## src/rtl/control_unit.sv

```systemverilog
// Hardwired control sequencer for a 32-bit single-bus CPU.
// It steps through fetch (T0-T2) and up to five execute steps, and decodes every control line from the current step.
module control_unit (
  input  logic        Clock,
  input  logic        Reset,
  input  logic [31:0] IR,
  input  logic        CON,
  input  logic        Stop,
  output logic        PCin,
  output logic        IRin,
  output logic        MARin,
  output logic        MDRin,
  output logic        Yin,
  output logic        Zin,
  output logic        CONin,
  output logic        Rin,
  output logic        PCout,
  output logic        MDRout,
  output logic        ZLOout,
  output logic        HIout,
  output logic        LOout,
  output logic        INPORTout,
  output logic        Cout,
  output logic        Rout,
  output logic        BAout,
  output logic        Gra,
  output logic        Grb,
  output logic        Grc,
  output logic        IncPC,
  output logic        Read,
  output logic        Write,
  output logic        Run,
  output logic [4:0]  Aluop
);

  typedef enum logic [3:0] {
    S_RESET, S_HALT, S_T0, S_T1, S_T2, S_T3, S_T4, S_T5, S_T6, S_T7
  } state_t;

  typedef enum logic [3:0] {
    I_NONE, I_ALU, I_ADDI, I_LDI, I_LD, I_ST, I_BR,
    I_JR, I_IN, I_MFHI, I_MFLO, I_HALT
  } instr_t;

  localparam logic [4:0] ALU_ADD = 5'b00011;

  state_t     state;
  instr_t     instr;
  instr_t     instr_dec;
  logic [4:0] op_q;
  state_t     finish_state;

  logic unused_ir;
  assign unused_ir = ^IR[26:0];

  // Map the opcode onto an execute sequence; undefined opcodes behave like nop.
  always_comb begin
    // NOTE: default first so every path assigns the variable; otherwise a latch is inferred.
    instr_dec = I_NONE;
    case (IR[31:27])
      5'b00011, 5'b00100, 5'b00101, 5'b00110: instr_dec = I_ALU;
      5'b01100: instr_dec = I_ADDI;
      5'b00001: instr_dec = I_LDI;
      5'b00000: instr_dec = I_LD;
      5'b00010: instr_dec = I_ST;
      5'b10011: instr_dec = I_BR;
      5'b10100: instr_dec = I_JR;
      5'b10110: instr_dec = I_IN;
      5'b11000: instr_dec = I_MFHI;
      5'b11001: instr_dec = I_MFLO;
      5'b11011: instr_dec = I_HALT;
      default:  instr_dec = I_NONE;
    endcase
  end

  // Stop is honoured only on the edge that ends an instruction.
  assign finish_state = Stop ? S_HALT : S_T0;

  always_ff @(posedge Clock or posedge Reset) begin
    if (Reset) begin
      // NOTE: non-blocking assignments for all state so every register samples pre-edge values.
      state <= S_RESET;
      instr <= I_NONE;
      op_q  <= 5'b00000;
    end else begin
      case (state)
        S_RESET: state <= S_T0;
        S_HALT:  state <= S_HALT;
        S_T0:    state <= S_T1;
        S_T1:    state <= S_T2;
        S_T2: begin
          instr <= instr_dec;
          op_q  <= IR[31:27];
          case (instr_dec)
            I_HALT:  state <= S_HALT;
            I_NONE:  state <= finish_state;
            default: state <= S_T3;
          endcase
        end
        S_T3: begin
          if (instr inside {I_JR, I_IN, I_MFHI, I_MFLO}) state <= finish_state;
          else                                           state <= S_T4;
        end
        S_T4: state <= S_T5;
        S_T5: begin
          if (instr inside {I_ALU, I_ADDI, I_LDI}) state <= finish_state;
          else                                     state <= S_T6;
        end
        S_T6: begin
          if (instr == I_BR) state <= finish_state;
          else               state <= S_T7;
        end
        S_T7:    state <= finish_state;
        default: state <= S_RESET;
      endcase
    end
  end

  always_comb begin
    {PCin, IRin, MARin, MDRin, Yin, Zin, CONin, Rin} = '0;
    {PCout, MDRout, ZLOout, HIout, LOout, INPORTout, Cout, Rout, BAout} = '0;
    {Gra, Grb, Grc, IncPC, Read, Write} = '0;
    Aluop = 5'b00000;
    Run   = (state != S_RESET) && (state != S_HALT);
    case (state)
      S_T0: {PCout, MARin, IncPC, Zin} = '1;
      S_T1: {ZLOout, PCin, Read, MDRin} = '1;
      S_T2: {MDRout, IRin} = '1;
      S_T3: begin
        case (instr)
          I_ALU, I_ADDI:       {Grb, Rout, Yin} = '1;
          I_LDI, I_LD, I_ST:   {Grb, BAout, Yin} = '1;
          I_BR:                {Gra, Rout, CONin} = '1;
          I_JR:                {Gra, Rout, PCin} = '1;
          I_IN:                {INPORTout, Gra, Rin} = '1;
          I_MFHI:              {HIout, Gra, Rin} = '1;
          I_MFLO:              {LOout, Gra, Rin} = '1;
          default: ;
        endcase
      end
      S_T4: begin
        case (instr)
          I_ALU: begin
            {Grc, Rout, Zin} = '1;
            Aluop = op_q;
          end
          I_ADDI, I_LDI, I_LD, I_ST: begin
            {Cout, Zin} = '1;
            Aluop = ALU_ADD;
          end
          I_BR:    {PCout, Yin} = '1;
          default: ;
        endcase
      end
      S_T5: begin
        case (instr)
          I_ALU, I_ADDI, I_LDI: {ZLOout, Gra, Rin} = '1;
          I_LD, I_ST:           {ZLOout, MARin} = '1;
          I_BR: begin
            {Cout, Zin} = '1;
            Aluop = ALU_ADD;
          end
          default: ;
        endcase
      end
      S_T6: begin
        case (instr)
          I_LD:    {Read, MDRin} = '1;
          I_ST:    {Gra, Rout, MDRin} = '1;
          I_BR:    {ZLOout, PCin} = {CON, CON};
          default: ;
        endcase
      end
      S_T7: begin
        case (instr)
          I_LD:    {MDRout, Gra, Rin} = '1;
          I_ST:    Write = 1'b1;
          default: ;
        endcase
      end
      default: ;
    endcase
  end

endmodule

```

## config.mk

```make
export PLATFORM = ihp-sg13g2
export DESIGN_NAME = control_unit
export DESIGN_NICKNAME = d
export VERILOG_FILES = /design/src/rtl/control_unit.sv
export SDC_FILE = /design/constraint.sdc
export NUM_CORES = 1
export LEC_CHECK = 0
export BUFFER_PORTS_ARGS = -buffer_cell sg13g2_buf_2
export CORE_ASPECT_RATIO = 1.75
export CORE_UTILIZATION = 35
export DETAILED_ROUTE_END_ITERATION = 6
export MAX_ROUTING_LAYER = Metal4
export PLACE_DENSITY = 0.64
export REMOVE_ABC_BUFFERS = 1
export SLEW_MARGIN = 5
export SYNTH_ARGS = -nofsm -noshare
export SYNTH_HDL_FRONTEND = slang
export SYNTH_SLANG_ARGS = --single-unit
```

## constraint.sdc

```tcl
create_clock -name Clock -period 1.4 [get_ports Clock]
set_input_delay 0.28 -clock Clock [delete_from_list [all_inputs] [get_ports Clock]]
set_output_delay 0.28 -clock Clock [all_outputs]
set_load 0.02 [all_outputs]
```

==> impl_metrics.json, run 1 <==
{
  "outcome": "completed",
  "gr-total-overflow": 0,
  "yosysTopAreaCellShare_pct": 25.8,
  "core_um2": 6890,
  "pre_cts_slack_ns": 0.0283,
  "cp_max_fo": 6,
  "grt_pass1_wl_um": 9550,
  "regArea_um2": 651,
  "final_util_pct": 46.6,
  "diodes": 0,
  "nets": 310,
  "rsz0062_at_grt": "true",
  "setup_viol": 0,
  "yosys_warnings": 1,
  "drv_fanout": 0,
  "drive_above_1_share_pct": 30.0,
  "avgSynthCellArea_um2": 12.3,
  "clock_latency_ns": 0.17,
  "cts_tree": "built",
  "arrival_ns": 1.10,
  "die_w_um": 98.5,
  "row_count": 29,
  "synth_cell_types": 32,
  "multi_input_area_um2": 1670,
  "timing.final.crit_share_pct": 98.5,
  "wl_per_cell_um": 22.5,
  "cap_violations": 0,
  "p_leak_nw": 245,
  "power_density_nw_per_um2": 705,
  "area_growth_pct": 30.1,
  "grt_max_degree": 9,
  "slew_headroom_pct": 92.6,
  "ys_seq_area_share_pct": 25.8,
  "syn_inst": 201,
  "tap_cells": 0,
  "fillers": 447,
  "drc": 0,
  "placed_cell_area_um2": 2860,
  "cts.htree.levels": 1,
  "fp.dieH_um": 146,
  "hold_buffers": 0,
  "startpoint_type": "flip-flop",
  "drt_iter0_markers": 122,
  "vias": 1657,
  "path_clk_slew_ns": 0.04,
  "ant_nets": 0,
  "tns_ns": 0,
  "fin_crit_ns": 1.38,
  "gp_congestion": 0.609,
  "required_ns": 1.12,
  "synth_area_um2": 2470,
  "path_class": "flip-flop to primary output",
  "start_util_pct": 35.8,
  "yosys.area.top_type": "dfrbpq_1",
  "routed_via_density": 6.07,
  "ys.flop_type": "dfrbpq_1",
  "netlist_top_cells_area": "dfrbpq_1 (26%), o21ai_1 (9.9%), mux2_1 (5.9%)",
  "portBuffers": 37,
  "grt_use_total_pct": 8.14,
  "dr.pass1.iters": 4,
  "slew_viol_final": 0,
  "clock_sinks": 13,
  "clockRootBuffer": "buf_4",
  "ir_drop_v": 0.00945,
  "hp-class": "input port to flip-flop",
  "ys_ff_latch": 13,
  "ioPinCount": 65,
  "die_area_um2": 14400,
  "tightest_slew_ns": 0.185,
  "fmax_mhz": 725,
  "dp_hpwl_um": 4930,
  "grt_pass1_vias": 1490,
  "crit_path_end_kind": "primary output",
  "clk_path_buf_depth": 2,
  "whs_ns": 0.273,
  "fin_ws_ns": 0.0209,
  "hold_viol_final": 0,
  "antenna_found_initial": 0,
  "fin_area_um2": 3210,
  "clock_skew_ns": 0.00165,
  "cts_buffers": 3,
  "postRouteWirelength_um": 6150
}
per-stage QoR:
stage / power [mW] / std cells
after floorplan: 1.53 / 187
after global placement: 1.93 / 252
after detailed placement: 1.94 / 252
after CTS: 2.13 / 263
after global routing: 2.44 / 273
final: 2.27 / 273
cell usage after synthesis (4+ instances only):
master    instances
a21o_1            7
a21oi_1          14
and2_1            9
buf_1             6
buf_2             4
dfrbpq_1         13
inv_1             9
mux2_1            8
nand2_1          19
nand2b_1         12
nand3_1           6
nand4_1           7
nor2_1           18
nor2b_2           4
nor3_1            6
o21ai_1          27
or2_1             7
cell type report:
cell class	count	share of cell area [%]
Inverter	10	2.26
Clock buffer	3	1.36
Timing Repair Buffer	82	23.8
Clock inverter	1	0.169
Sequential cell	13	20.3
Multi-Input combinational cell	164	52.1
worst paths after layout:
path,startpoint,endpoint,slack (ns),depth (start not counted)
max,state[0],Gra,0.02,6
min,Stop,state[1],0.27,2
max reg2reg,instr[1],state[1],0.27,7
min reg2reg,op_q[1],op_q[1],0.30,2
max in group asynchronous,Reset,instr[0],0.79,3
min in group asynchronous,Reset,op_q[2],0.41,2
routing by layer:
layer	share of wire (%)	wire length, um	GRT usage [%]	vias up
Metal1	-	-	-	847
Metal2	56	3440	17.5	730
Metal3	33	2030	6.49	80
Metal4	11	679	0.902	0
Metal5	0	0	-	-
layout by cell type, fill, tap and decap left out, types with 6 or more instances in the layout:
cell / instances
mux2_1: 8
inv_1: 7
a21oi_1: 12
nor2_1: 16
nand4_1: 7
nand3_1: 6
buf_2: 40
dfrbpq_2: 8
nand2_1: 15
o21ai_1: 27
and2_1: 7
nand2_2: 6
buf_8: 6
or2_1: 7
a21o_1: 7
buf_1: 36
nand2b_1: 12
sequential cells by signal, indices dropped and copies added (netlist names):
signal	count
op_q	5
state	4
instr	4
critical path, stage by stage, from the launching register on:
cell and delay [ns]:
dfrbpq_2 0.22, nor2b_2 0.15, nand4_1 0.18, o21ai_1 0.16, nand2_2 0.07, nand3_1 0.05, buf_2 0.10
where the power goes:
part           total [mW]  internal (mW)  switching, mW
Combinational        1.27          0.540          0.728
Clock               0.150         0.0809         0.0685
Sequential          0.849          0.750         0.0988
Total                2.27           1.37          0.896
repair_timing:
item | in CTS | in global routing
setup endpoints to repair | 17 | 22
resized for setup | 8 | 27
cloned | 0 | 0
setup buffers | 7 | 10
pin swaps | 6 | 15
cell families after synthesis:
logic type | share of synthesized area (%)
AND/OR/NAND/NOR | 37.4
AO/OA/AOI/OAI | 21.2
buffers and inverters | 8.60
flip-flops | 25.8
multiplexers | 5.88
XOR/XNOR | 1.18
No activity file was read; power rests on OpenSTA's default activity.
==> run 2, diff against run 1 <==
--- a/config.mk
+++ b/config.mk
@@ -6,7 +6,8 @@
 export NUM_CORES = 1
 export LEC_CHECK = 0
 export BUFFER_PORTS_ARGS = -buffer_cell sg13g2_buf_2
-export CORE_ASPECT_RATIO = 1.75
+export CORE_ASPECT_RATIO = 1.1
+export CORE_MARGIN = 20
 export CORE_UTILIZATION = 35
 export DETAILED_ROUTE_END_ITERATION = 6
 export MAX_ROUTING_LAYER = Metal4
==> run 2 against run 1 <==
Sequential share of layout area grew 0.70 points. Largest power group unchanged. Critical endpoint is now Read. The flow now finishes with violations (negative setup slack). Final cell count is the same. Largest cell class unchanged. Utilization is essentially flat. Via count shrank 2.4%.
==> impl_metrics.json, run 2 (synthesis gave the netlist of run 1 again) <==
{
  "gp_congestion": 0.616,
  "crit_path_end_kind": "primary output",
  "drv_fanout": 0,
  "hp-class": "input port to flip-flop",
  "r2r_slack_ns": 0.26,
  "clock_skew_ns": 0.000165,
  "pre_cts_slack_ns": 0.0735,
  "grt_max_degree": 9,
  "worstHoldEndpoint": "state[1]",
  "gr-total-overflow": 0,
  "drt_iter0_markers": 82,
  "worstReg2RegStart": "instr[3]",
  "tightest_slew_ns": 0.230,
  "vias": 1617,
  "r2r-end": "state[1]",
  "whs_ns": 0.266,
  "final_common_cell": "buf_2",
  "path_clk_slew_ns": 0.04,
  "rsz0062_at_grt": "true",
  "hold_depth": 2,
  "cts_tree": "built",
  "fin_crit_ns": 1.40,
  "p_leak_nw": 231,
  "diodes": 0,
  "ir_drop_v": 0.00436,
  "final_util_pct": 46.6,
  "required_ns": 1.12,
  "timing.final.crit_share_pct": 100,
  "largestRegisters": "op_q: 5 flops, instr: 4 flops, state: 4 flops",
  "power_mw": 2.21,
  "outcome": "finished, violations left",
  "dr.pass1.iters": 4,
  "row_count": 22,
  "top_register": "op_q",
  "start_util_pct": 37.3,
  "wl_metal4_um": 233,
  "fp.dieH_um": 128,
  "routed_via_density": 5.92,
  "nets": 310,
  "slew_headroom_pct": 90.8,
  "wl_per_cell_um": 21.5,
  "drive_above_1_share_pct": 25.6,
  "cts_buffers": 3,
  "clock_sinks": 13,
  "clockRootBuffer": "buf_4",
  "cp_max_fo": 5,
  "area_growth_pct": 25.1,
  "die_area_um2": 15400,
  "routedLengthmetal2_um": 3020,
  "wl_metal3_um": 2610,
  "cap_violations": 0,
  "grt_pass1_wl_um": 8780,
  "final_cell_mix": "buf_2 (43), buf_1 (38), o21ai_1 (27)",
  "hold_viol_final": 0,
  "setup_viol": 1,
  "clk_path_buf_depth": 2,
  "startpoint_type": "flip-flop",
  "slew_viol_final": 0,
  "violations": "negative setup slack",
  "tap_cells": 0,
  "power_density_nw_per_um2": 717,
  "postRouteWirelength_um": 5870,
  "core_um2": 6630,
  "dp_hpwl_um": 4690,
  "fmax_mhz": 712,
  "tns_ns": -0.00417,
  "reg2regPathDepth": 7,
  "die_w_um": 120,
  "drc": 0,
  "clock_latency_ns": 0.17,
  "arrival_ns": 1.12,
  "ant_nets": 0,
  "cts.htree.levels": 1,
  "path_class": "flip-flop to primary output",
  "worstHoldStart": "Stop",
  "ioPinCount": 65,
  "antenna_found_initial": 0,
  "fin_ws_ns": -0.00417,
  "portBuffers": 37,
  "grt_pass1_vias": 1523,
  "largest_reg_flops": 5,
  "grt_use_total_pct": 6.87
}
## run 2: critical path: stages, from the launching register on
cell	delay (ns)
dfrbpq_2	0.21
nor2b_2	0.14
nand4_1	0.20
buf_1	0.12
o21ai_1	0.08
and2_1	0.10
buf_2	0.10
## run 2: worst max-delay path by stage
stage,from,slack (ns),endpoint,depth (start not counted)
CTS,instr[0],0.0005,Aluop[1],5
global placement,state[2],0.06,Aluop[1],5
finish,instr[2],-0.004,Read,6
floorplan,state[2],0.02,Aluop[0],4
detailed placement,state[2],0.07,Aluop[1],5
global route,state[2],-0.08,Aluop[1],5
## run 2: timing repair
item,in CTS,in global routing
pin swaps,4,14
hold buffers,0,0
setup buffers,7,10
gates resized for setup,12,8
gates cloned,0,0
setup endpoints to repair,21,21
## run 2: metal layers
metal	GRT usage, %	part of all wire, %	vias up
Metal1	-	-	850
Metal2	12.6	51	724
Metal3	7.70	45	43
Metal5	-	0	-
Metal4	0	4.0	0
## run 2: per-stage QoR
stage               area, um2  instances
CTS                      2990        263
detailed placement       2850        252
global placement         2850        252
floorplan                2310        187
finish                   3090        273
global route             3090        273
## run 2: final cells by class
| cell class | count | area [um2] |
|---|---|---|
| repair buffers | 82 | 680 |
| multi-input cells | 164 | 1650 |
| flip-flops and latches | 13 | 648 |
| clock buffers | 3 | 43.5 |
| clock inverters | 1 | 5.44 |
| fillers | 445 | 3540 |
| inverters | 10 | 63.5 |
## run 2: where the power goes
group	internal [mW]	switching, mW	total [mW]
registers	0.747	0.124	0.871
clock network	0.0810	0.0721	0.153
logic	0.506	0.684	1.19
==> run 3, diff against run 2 <==
--- a/config.mk
+++ b/config.mk
@@ -8,10 +8,10 @@
 export BUFFER_PORTS_ARGS = -buffer_cell sg13g2_buf_2
 export CORE_ASPECT_RATIO = 1.1
 export CORE_MARGIN = 20
-export CORE_UTILIZATION = 35
+export CORE_UTILIZATION = 51
 export DETAILED_ROUTE_END_ITERATION = 6
 export MAX_ROUTING_LAYER = Metal4
-export PLACE_DENSITY = 0.64
+export PLACE_DENSITY = 0.86
 export REMOVE_ABC_BUFFERS = 1
 export SLEW_MARGIN = 5
 export SYNTH_ARGS = -nofsm -noshare
==> run 3 against run 2 <==
The flow still finishes with violations (negative setup slack). Combinational power is 15% higher. Flip-flop and latch count stayed put. Die area is 22% lower. First-iteration DRC count is 96% higher. Worst hold slack worse by 0.016 ns. Routed wire length is 27% higher. Sequential power hardly changed. Worst setup slack worse by 0.14 ns. Fmax is 8.9% lower. Final cell count is 5.1% higher. Sequential share of layout area is 1.3 points lower. Critical endpoint is now Rin. Largest power group unchanged.
==> impl_metrics.json, run 3 (synthesis gave the netlist of run 1 again) <==
{
  "routed_via_density": 6.69,
  "critPathBufInv": 2,
  "crit_top_cell": "nand2_1",
  "clk_path_buf_depth": 2,
  "top_usage_layer": "Metal2",
  "violations": "negative setup slack",
  "worstReg2RegStart": "instr[2]",
  "hp-class": "input port to flip-flop",
  "drt_iter0_markers": 161,
  "arrival_ns": 1.26,
  "outcome": "finished, violations left",
  "cts_buffers": 3,
  "startpoint": "state[2]",
  "nets": 324,
  "worstHoldStart": "Stop",
  "path_cells": "nor2b_2 -> buf_1 -> nand4_1 -> o21ai_1 -> nand2_1 -> nand2_1 -> buf_2",
  "tap_cells": 0,
  "power_density_nw_per_um2": 717,
  "drc": 0,
  "use_metal3_pct": 9.60,
  "grt_pass1_vias": 1556,
  "fin_crit_ns": 1.54,
  "drive_above_1_share_pct": 29.6,
  "area_growth_pct": 33.8,
  "vias": 1920,
  "core_um2": 4470,
  "start_util_pct": 55.2,
  "portBuffers": 37,
  "drv_fanout": 0,
  "clock_latency_ns": 0.17,
  "slew_headroom_pct": 90.9,
  "cts.htree.levels": 1,
  "hold_buffers": 0,
  "top_register": "op_q",
  "required_ns": 1.12,
  "slew_viol_final": 0,
  "dr.pass1.iters": 4,
  "rsz0062_at_grt": "true",
  "final_util_pct": 73.8,
  "path_clk_slew_ns": 0.08,
  "startpoint_type": "flip-flop",
  "fmax_mhz": 648,
  "final_cell_mix": "buf_1 (47), buf_2 (46), o21ai_1 (27)",
  "cpPeakStageDelay_ns": 0.23,
  "die_area_um2": 12000,
  "antenna_found_initial": 0,
  "grt_use_total_pct": 9.82,
  "critPathTopFamily": "simple AND/OR/NAND/NOR gates",
  "grt_max_degree": 9,
  "path_class": "flip-flop to primary output",
  "fp.dieH_um": 113,
  "cp_max_fo": 5,
  "postRouteWirelength_um": 7440,
  "cap_violations": 0,
  "grtUsagemetal2_pct": 19.6,
  "hold_viol_final": 0,
  "gr-total-overflow": 0,
  "pre_cts_slack_ns": 0.0454,
  "gp_congestion": 0.575,
  "cts_tree": "built",
  "timing.final.crit_share_pct": 110,
  "largestRegisters": "op_q: 5 flops, instr: 4 flops, state: 4 flops",
  "dp_hpwl_um": 4640,
  "wl_per_cell_um": 25.9,
  "p_leak_nw": 101,
  "critical_path.slowest_cell": "dfrbpq_2",
  "final_cells": 287,
  "diodes": 0,
  "tightest_slew_ns": 0.229,
  "clockRootBuffer": "buf_2",
  "die_w_um": 106,
  "dp_cells": 255,
  "clock_sinks": 13,
  "use_metal4_pct": 0.287,
  "final_common_cell": "buf_1",
  "ant_nets": 0,
  "crit_path_end_kind": "primary output",
  "grt_pass1_wl_um": 9490,
  "clock_skew_ns": 0.00135,
  "ir_drop_v": 0.00723,
  "fin_ws_ns": -0.142,
  "row_count": 18,
  "largest_reg_flops": 5,
  "ioPinCount": 65,
  "setup_viol": 19
}
-- run 3: timing repair --
| item | 4_1_cts | 5_1_grt |
|---|---|---|
| gates resized for setup | 16 | 23 |
| pin swaps | 5 | 12 |
| setup endpoints to repair | 22 | 24 |
| setup buffers | 9 | 19 |
-- run 3: worst paths after layout --
kind	end	slack, ns	cells past startpoint
setup / recovery	Rin	-0.14	7
hold / removal	state[1]	0.25	2
setup reg to reg	state[1]	0.26	7
hold reg to reg	op_q[0]	0.33	1
max in group asynchronous	state[3]	0.76	3
min in group asynchronous	instr[0]	0.45	2
-- run 3: cell type report --
cell class | count | area, um2
multi-input cells | 164 | 1680
clock buffers | 3 | 27.2
clock inverters | 1 | 5.44
inverters | 10 | 67.1
fillers | 193 | 1170
repair buffers | 96 | 873
flip-flops and latches | 13 | 651
-- run 3: report_power, final --
| group | switching [mW] | internal, mW |
|---|---|---|
| combinational | 0.803 | 0.568 |
| clock | 0.0780 | 0.0454 |
| sequential | 0.128 | 0.746 |
| total | 1.01 | 1.36 |
-- run 3: through the flow --
stage	instance area, um2	power [mW]	hold slack, ns	TNS, ns
after global routing	3300	2.49	0.238	-2.97
after CTS	3040	2.11	0.241	-0.0112
after detailed placement	2880	1.92	0.292	0
after floorplan	2310	1.53	0.262	0
final	3300	2.37	0.251	-1.46
after global placement	2880	1.89	0.273	0
-- run 3: per-layer routing --
| layer | share of wire, % | vias up | wire (um) |
|---|---|---|---|
| Metal2 | 47 | 875 | 3470 |
| Metal4 | 13 | 0 | 992 |
| Metal1 | - | 870 | - |
| Metal5 | 0 | - | 0 |
| Metal3 | 40 | 175 | 2980 |
